`src/rtl/encrip_arbiter.sv`:
```
// encrip_arbiter: round-robin sharing of a fixed 3-to-5-bit code table between two symbol sources.
// Optional ENCRIP_KEY_EN adds a key input whose rotating register is XORed into every code.
module encrip_arbiter #(
   parameter int MAX_BURST = 8,
   parameter int CW        = 8
) (
   input  logic       CLK,
   input  logic       nRST,
   input  logic [1:0] req_valid,
   input  logic [2:0] req_data0,
   input  logic [2:0] req_data1,
   input  logic [1:0] req_last,
   output logic [1:0] req_ready,
   output logic       out_valid,
   output logic [4:0] out_code,
   output logic       out_src,
   output logic       out_last,
   input  logic       out_ready,
`ifdef ENCRIP_KEY_EN
   input  logic [4:0] key,
`endif
   output logic       busy,
   output logic       grant,
   output logic       err_trunc
);
   typedef enum logic {IDLE, SERVE} state_t;
   localparam logic [4:0]    TBL [8]  = '{5'd6, 5'd5, 5'd10, 5'd16, 5'd1, 5'd8, 5'd11, 5'd20};
   localparam logic [CW-1:0] LAST_CNT = CW'(MAX_BURST - 1);
   state_t        state_q, state_d;
   logic          grant_q, grant_d, prio_q, prio_d;
   logic [CW-1:0] cnt_q, cnt_d;
   logic          out_valid_q, out_valid_d, out_src_q, out_src_d, out_last_q, out_last_d;
   logic [4:0]    out_code_q, out_code_d;
   logic          err_q, err_d;
   logic          ld_ok, acc, lst, fin, start;
   logic [2:0]    sym;
   logic [4:0]    kx;
`ifdef ENCRIP_KEY_EN
   logic [4:0]    key_q, key_d;
   assign kx = key_q;
   assign key_d = start ? key : (acc ? {key_q[3:0], key_q[4]} : key_q);
`else
   assign kx = 5'd0;
`endif
   always_comb begin
      ld_ok       = !out_valid_q || out_ready;
      sym         = grant_q ? req_data1 : req_data0;
      lst         = req_last[grant_q];
      fin         = lst || (cnt_q == LAST_CNT);
      start       = (state_q == IDLE) && (req_valid != 2'b00);
      acc         = (state_q == SERVE) && req_valid[grant_q] && ld_ok;
      req_ready   = (state_q == SERVE && ld_ok) ? (grant_q ? 2'b10 : 2'b01) : 2'b00;
      state_d     = state_q;
      grant_d     = grant_q;
      prio_d      = prio_q;
      cnt_d       = cnt_q;
      out_valid_d = acc ? 1'b1 : (out_ready ? 1'b0 : out_valid_q);
      out_code_d  = acc ? (TBL[sym] ^ kx) : out_code_q;
      out_src_d   = acc ? grant_q : out_src_q;
      out_last_d  = acc ? fin : out_last_q;
      err_d       = acc && fin && !lst;
      if (start) begin
         state_d = SERVE;
         grant_d = (&req_valid) ? prio_q : req_valid[1];
      end
      if (acc) begin
         cnt_d = fin ? '0 : cnt_q + 1'b1;
         if (fin) begin
            state_d = IDLE;
            prio_d  = !grant_q;
         end
      end
   end
   always_ff @(posedge CLK) begin
      if (!nRST) begin
         state_q     <= IDLE;
         grant_q     <= 1'b0;
         prio_q      <= 1'b0;
         cnt_q       <= '0;
         out_valid_q <= 1'b0;
         out_code_q  <= 5'd0;
         out_src_q   <= 1'b0;
         out_last_q  <= 1'b0;
         err_q       <= 1'b0;
`ifdef ENCRIP_KEY_EN
         key_q       <= 5'd0;
`endif
      end else begin
         state_q     <= state_d;
         grant_q     <= grant_d;
         prio_q      <= prio_d;
         cnt_q       <= cnt_d;
         out_valid_q <= out_valid_d;
         out_code_q  <= out_code_d;
         out_src_q   <= out_src_d;
         out_last_q  <= out_last_d;
         err_q       <= err_d;
`ifdef ENCRIP_KEY_EN
         key_q       <= key_d;
`endif
      end
   end
   assign out_valid = out_valid_q;
   assign out_code  = out_code_q;
   assign out_src   = out_src_q;
   assign out_last  = out_last_q;
   assign busy      = (state_q == SERVE);
   assign grant     = grant_q;
   assign err_trunc = err_q;
endmodule

```
`config.mk`:
```
export PLATFORM = asap7
export DESIGN_NAME = encrip_arbiter
export DESIGN_NICKNAME = d
export VERILOG_FILES = /design/src/rtl/encrip_arbiter.sv
export SDC_FILE = /design/constraint.sdc
export NUM_CORES = 1
export LEC_CHECK = 0
export ABC_AREA = 1
export BUFFER_PORTS_ARGS = -buffer_cell BUFx2_ASAP7_75t_R
export CORE_MARGIN = 1.5
export CORE_UTILIZATION = 45
export CORNER = BC
export CTS_CLUSTER_SIZE = 12
export DETAILED_ROUTE_END_ITERATION = 8
export GPL_TIMING_DRIVEN = 0
export MAX_ROUTING_LAYER = M5
export PLACE_DENSITY = 0.68
export RECOVER_POWER = 100
export SLEW_MARGIN = 0
export SYNTH_ARGS = -nofsm -noshare
export SYNTH_HDL_FRONTEND = slang
export SYNTH_SLANG_ARGS = --single-unit
```
`constraint.sdc`:
```
# times in ps, capacitances in fF
create_clock -name CLK -period 215 [get_ports CLK]
set_input_delay 43 -clock CLK [delete_from_list [all_inputs] [get_ports CLK]]
set_output_delay 43 -clock CLK [all_outputs]
set_load 3 [all_outputs]
```
==> results of run 1 <==
## synthesized netlist by cell type, types with 2 or more instances
master    number  area (µm²)
AND2x2         6       0.525
AND3x1         2       0.175
AO21x1         9       0.787
AOI21x1        9        1.05
DFFHQNx1      20        5.83
INVx1         26        1.14
NAND2x1       22        1.92
NAND2x2        2       0.292
NAND3x1        2       0.321
NOR2x1        23        2.01
NOR3x1         2       0.321
OA21x2         3       0.306
OAI21x1       10        1.17
XOR2x2         3       0.481
## area by class of cell
class	count	area [µm²]	share of cell area, %
multi-input combinational	95	9.56	46.5
sequential	20	5.83	28.4
timing repair buffer	24	1.75	8.51
tap	44	1.28	6.24
inverter	28	1.27	6.17
buffer	4	0.525	2.55
clock buffer	4	0.335	1.63
## sequential cells by signal (all words and copies together), names as in the netlist
name	flops
out_code	5
busy	1
cnt_q	8
out_src	1
out_valid	1
prio_q	1
grant	1
err_trunc	1
out_last	1
## critical path: stages, from the launching register on
cell and delay (ps):
DFFHQNx1 39, BUFx2 22, INVx1 18, NAND2x1 13, NAND2x1 8, NAND2x1 26
NOR2x1 26, XOR2x2 27, NOR2x1 7
## per-stage QoR
step | instance area [µm²] | cells | utilization [%]
floorplan | 17.4 | 147 | -
CTS | 20.8 | 219 | 56.8
global placement | 20.4 | 215 | 55.9
detailed placement | 20.4 | 215 | 55.9
finish | 20.6 | 219 | 56.2
global route | 20.6 | 219 | 56.2
## how the worst max path moves through the flow
stage | startpoint | endpoint | cells past startpoint
finish | grant$_SDFFE_PN0P_ | cnt_q[6]$_SDFFE_PN0P_ | 8
global route | grant$_SDFFE_PN0P_ | cnt_q[6]$_SDFFE_PN0P_ | 8
CTS | busy$_SDFF_PN0_ | req_ready[1] | 4
detailed placement | out_ready | cnt_q[6]$_SDFFE_PN0P_ | 7
global placement | out_ready | cnt_q[6]$_SDFFE_PN0P_ | 7
floorplan | busy$_SDFF_PN0_ | cnt_q[3]$_SDFFE_PN0P_ | 8
## logic make-up after synthesis
family,share of synthesized area [%]
compound gates,20.9
xor+xnor,2.76
simple gates,32.0
buf+inv,10.9
flops,33.5
## layer usage
layer,wire (µm),part of all wire [%]
M4,13,4.5
M5,20,6.9
M3,131,45
M2,123,43
M6,0,0
M7,0,0
## report_power, final
group / switching, mW / internal, mW / leakage (nW) / total, mW
Clock: 0.0448 / 0.0302 / 0.217 / 0.0750
Combinational: 0.0444 / 0.0297 / 8.58 / 0.0741
Sequential: 0.00402 / 0.148 / 3.27 / 0.152
Total: 0.0933 / 0.208 / 12.1 / 0.301
==> results.sh, run 1 <==
export IMPL_drtIter0Drc=12
export IMPL_die_h_um=9.22
export IMPL_synth_nets=160
export IMPL_p_per_area_mw_per_mm2=14600
export IMPL_netlist_instances=147
export IMPL_max_slew_margin_rel_pct=78.0
export IMPL_post_dp_hpwl_um=238
export IMPL_wl_per_cell_um=1.32
export IMPL_r2r_slack_ps=20
export IMPL_setup_tns_final_ps=0
export IMPL_track_usage_pct=5.75
export IMPL_num_vias=1211
export IMPL_run_status="complete, no violations"
export IMPL_cp_max_fo=6
export IMPL_top_usage_layer="M2"
export IMPL_hold_end="err_trunc$_SDFF_PN0_"
export IMPL_core_area_um2=36.6
export IMPL_cp_end_kind="flip-flop"
export IMPL_setup_ws_ps=20.2
export IMPL_period_minus_slack_ps=195
export IMPL_grt_pass1_vias=1156
export IMPL_grt_pass1_wl_um=494
export IMPL_vias_per_cell=5.53
export IMPL_ir_drop_v=0.00390
export IMPL_ys_seq_area_share_pct=33.5
export IMPL_worst_hold_slack_ps=25.9
export IMPL_skew_ps=2.74
export IMPL_cts_root_buf="BUFx2"
export IMPL_ant_nets=0
export IMPL_clock_fmax_mhz=5130
export IMPL_syn_area_um2=17.4
export IMPL_portBuffers=24
export IMPL_hold_viol_final=0
export IMPL_firstDrtPassIters=2
export IMPL_antenna_cells=0
export IMPL_critical_path_class="flip-flop to flip-flop"
export IMPL_initial_utilization_pct=47.6
export IMPL_r2r_end="cnt_q[6]$_SDFFE_PN0P_"
export IMPL_setup_viol=0
export IMPL_cts_made_buffers=3
export IMPL_place_congestion=0.497
export IMPL_tightest_slew_ps=70.5
export IMPL_drive_above_1_share_pct=25.7
export IMPL_rsz0062_at_grt="no"
export IMPL_yosysWarnings=1
export IMPL_place_ws_ps=27.5
export IMPL_pin_count=26
export IMPL_clk_pin_slew_ps=26
export IMPL_hold_path_class="input pin to flip-flop"
export IMPL_hold_depth=4
export IMPL_num_rows=22
export IMPL_fillers=209
export IMPL_grt_max_degree=12
export IMPL_numClockSinks=20
export IMPL_nets=189
export IMPL_dieArea_um2=85.0
export IMPL_min_from="req_last[0]"
export IMPL_drv_slew=0
export IMPL_syn_avg_cell_area_um2=0.118
export IMPL_grtUsagem3_pct=8.25
export IMPL_layout_commonest_cell="BUFx2"
export IMPL_die_w_um=9.22
export IMPL_leakage_nw=12.1
export IMPL_clockBufferDepth=2
export IMPL_r2r_start="grant$_SDFFE_PN0P_"
export IMPL_startpoint_type="flip-flop"
export IMPL_cts_max_level=1
export IMPL_cp_required_ps=242
export IMPL_grt_overflow=0
export IMPL_clkLatencyLatePin_ps=34
export IMPL_cts_hold_buf=0
export IMPL_synthArstFlopShare_pct=0
export IMPL_ys_seq_elements=20
export IMPL_cts_resized=0
export IMPL_wirelength_um=289
export IMPL_drcViolationCount=0
export IMPL_grt_use_m2_pct=9.69
export IMPL_fin_crit_sh_pct=90.6
export IMPL_gr_usage_m4_pct=1.37
export IMPL_cts_repair_timing_setup_buffer_count=0
export IMPL_ys_types=22
export IMPL_p_total_uw=301
export IMPL_reg2reg_depth=8
export IMPL_ys_flop_type="DFFHQNx1"
export IMPL_crit_arrival_ps=222
export IMPL_cap_violations=0
export IMPL_tritoncts="built"
export IMPL_area_growth_pct=18.1
export IMPL_final_cell_mix="29 x BUFx2, 27 x INVx1, 24 x NAND2x1"
(Power assumes the default switching activity.)
==> run 2, diff against run 1 <==
Settings changed: CELL_PAD_IN_SITES_DETAIL_PLACEMENT set to 1, CELL_PAD_IN_SITES_GLOBAL_PLACEMENT set to 1, CORE_UTILIZATION 45 to 42, PLACE_DENSITY 0.68 to 0.79.
==> results.sh, run 2 (synthesized netlist as in run 1, its figures left out) <==
export IMPL_run_status="complete, no violations"
export IMPL_num_vias=1176
export IMPL_firstDrtPassIters=2
export IMPL_setup_viol=0
export IMPL_cp_max_fo=10
export IMPL_grt_overflow=0
export IMPL_fin_cells=220
export IMPL_ant_nets=0
export IMPL_core_area_um2=39.9
export IMPL_antenna_cells=0
export IMPL_dpl_cell_count=217
export IMPL_crit_arrival_ps=229
export IMPL_hold_path_class="input pin to flip-flop"
export IMPL_grt_pass1_vias=1203
export IMPL_final_cell_mix="30 x BUFx2, 27 x INVx1, 24 x NAND2x1"
export IMPL_ir_drop_v=0.00406
export IMPL_max_slew_margin_rel_pct=78.3
export IMPL_cp_required_ps=244
export IMPL_p_per_area_mw_per_mm2=14100
export IMPL_wirelength_um=319
export IMPL_cp_end_kind="flip-flop"
export IMPL_drcViolationCount=0
export IMPL_dieArea_um2=89.1
export IMPL_clk_pin_slew_ps=24
export IMPL_portBuffers=24
export IMPL_largest_register_ff_count=8
export IMPL_clockBufferDepth=2
export IMPL_pin_count=26
export IMPL_drive_above_1_share_pct=25.3
export IMPL_drtIter0Drc=1
export IMPL_cts_resized=0
export IMPL_die_h_um=9.44
export IMPL_cts_max_level=1
export IMPL_cap_violations=0
export IMPL_p_total_uw=288
export IMPL_leakage_nw=11.9
export IMPL_largest_register="cnt_q"
export IMPL_cts_root_buf="BUFx2"
export IMPL_numClockSinks=20
export IMPL_num_rows=23
export IMPL_area_growth_pct=17.5
export IMPL_die_w_um=9.44
export IMPL_track_usage_pct=6.04
export IMPL_clock_fmax_mhz=5000
export IMPL_startpoint_type="flip-flop"
export IMPL_grt_max_degree=11
export IMPL_tritoncts="built"
export IMPL_fin_crit_sh_pct=93.1
export IMPL_clkLatencyLatePin_ps=34
export IMPL_nets=189
export IMPL_wl_per_cell_um=1.45
export IMPL_drv_slew=0
export IMPL_period_minus_slack_ps=200
export IMPL_hold_viol_final=0
export IMPL_vias_per_cell=5.35
export IMPL_tightest_slew_ps=69.6
export IMPL_rsz0062_at_grt="no"
export IMPL_skew_ps=2.65
export IMPL_cts_hold_buf=0
export IMPL_setup_tns_final_ps=0
export IMPL_initial_utilization_pct=43.6
export IMPL_layout_commonest_cell="BUFx2"
export IMPL_post_dp_hpwl_um=261
export IMPL_place_congestion=0.509
export IMPL_critical_path_class="flip-flop to flip-flop"
export IMPL_cts_made_buffers=3
export IMPL_grt_pass1_wl_um=531
export IMPL_cts_repair_timing_setup_buffer_count=0
[run 2: power by group]
group | leakage, nW | internal [mW] | switching (mW)
combinational | 8.51 | 0.0293 | 0.0443
sequential | 3.27 | 0.148 | 0.00403
clock | 0.130 | 0.0192 | 0.0433
[run 2: routing by layer]
metal | up-vias | global-route usage (%) | wire (µm)
M7 | - | - | 0
M6 | 0 | - | 0
M5 | 0 | 2.33 | 20
M4 | 19 | 1.19 | 15
M3 | 41 | 8.71 | 139
M2 | 612 | 10.4 | 145
M1 | 504 | - | -
[run 2: worst max-delay path, stage by stage (launching register included)]
cell      delay (ps)
DFFHQNx1          38
BUFx2             22
INVx1             18
NAND2x1           13
NAND2x1            8
NAND2x1           25
BUFx2             36
AO21x1            18
AND2x2            14
[run 2: path summary, 6_finish.rpt]
check	start	to	slack, ps	cells past startpoint
setup / recovery	grant$_SDFFE_PN0P_	out_src$_SDFFE_PN0P_	15	8
hold / removal	req_last[0]	err_trunc$_SDFF_PN0_	25	4
setup reg to reg	grant$_SDFFE_PN0P_	out_src$_SDFFE_PN0P_	15	8
hold reg to reg	out_code[4]$_SDFFE_PN0P_	out_code[4]$_SDFFE_PN0P_	41	1
[run 2: final cells by class]
cell class	instances	area, µm²
sequential	20	5.83
inverter	28	1.27
tap	46	1.34
fill	310	19.4
multi-input combinational	95	9.56
clock buffer	3	0.219
buffer	4	0.481
timing repair buffer	24	1.75
[run 2: stage by stage]
step           utilization (%)  worst slack, ps  instance area, µm²  hold WS, ps
2_1_floorplan                -             43.7                17.4         39.2
3_3_place_gp              51.4             28.9                20.5         40.8
3_5_place_dp              51.4             27.7                20.5         40.5
4_1_cts                   51.9             21.2                20.7         24.8
5_1_grt                   51.3             7.23                20.5         24.5
6_report                  51.3             14.8                20.5         25.3
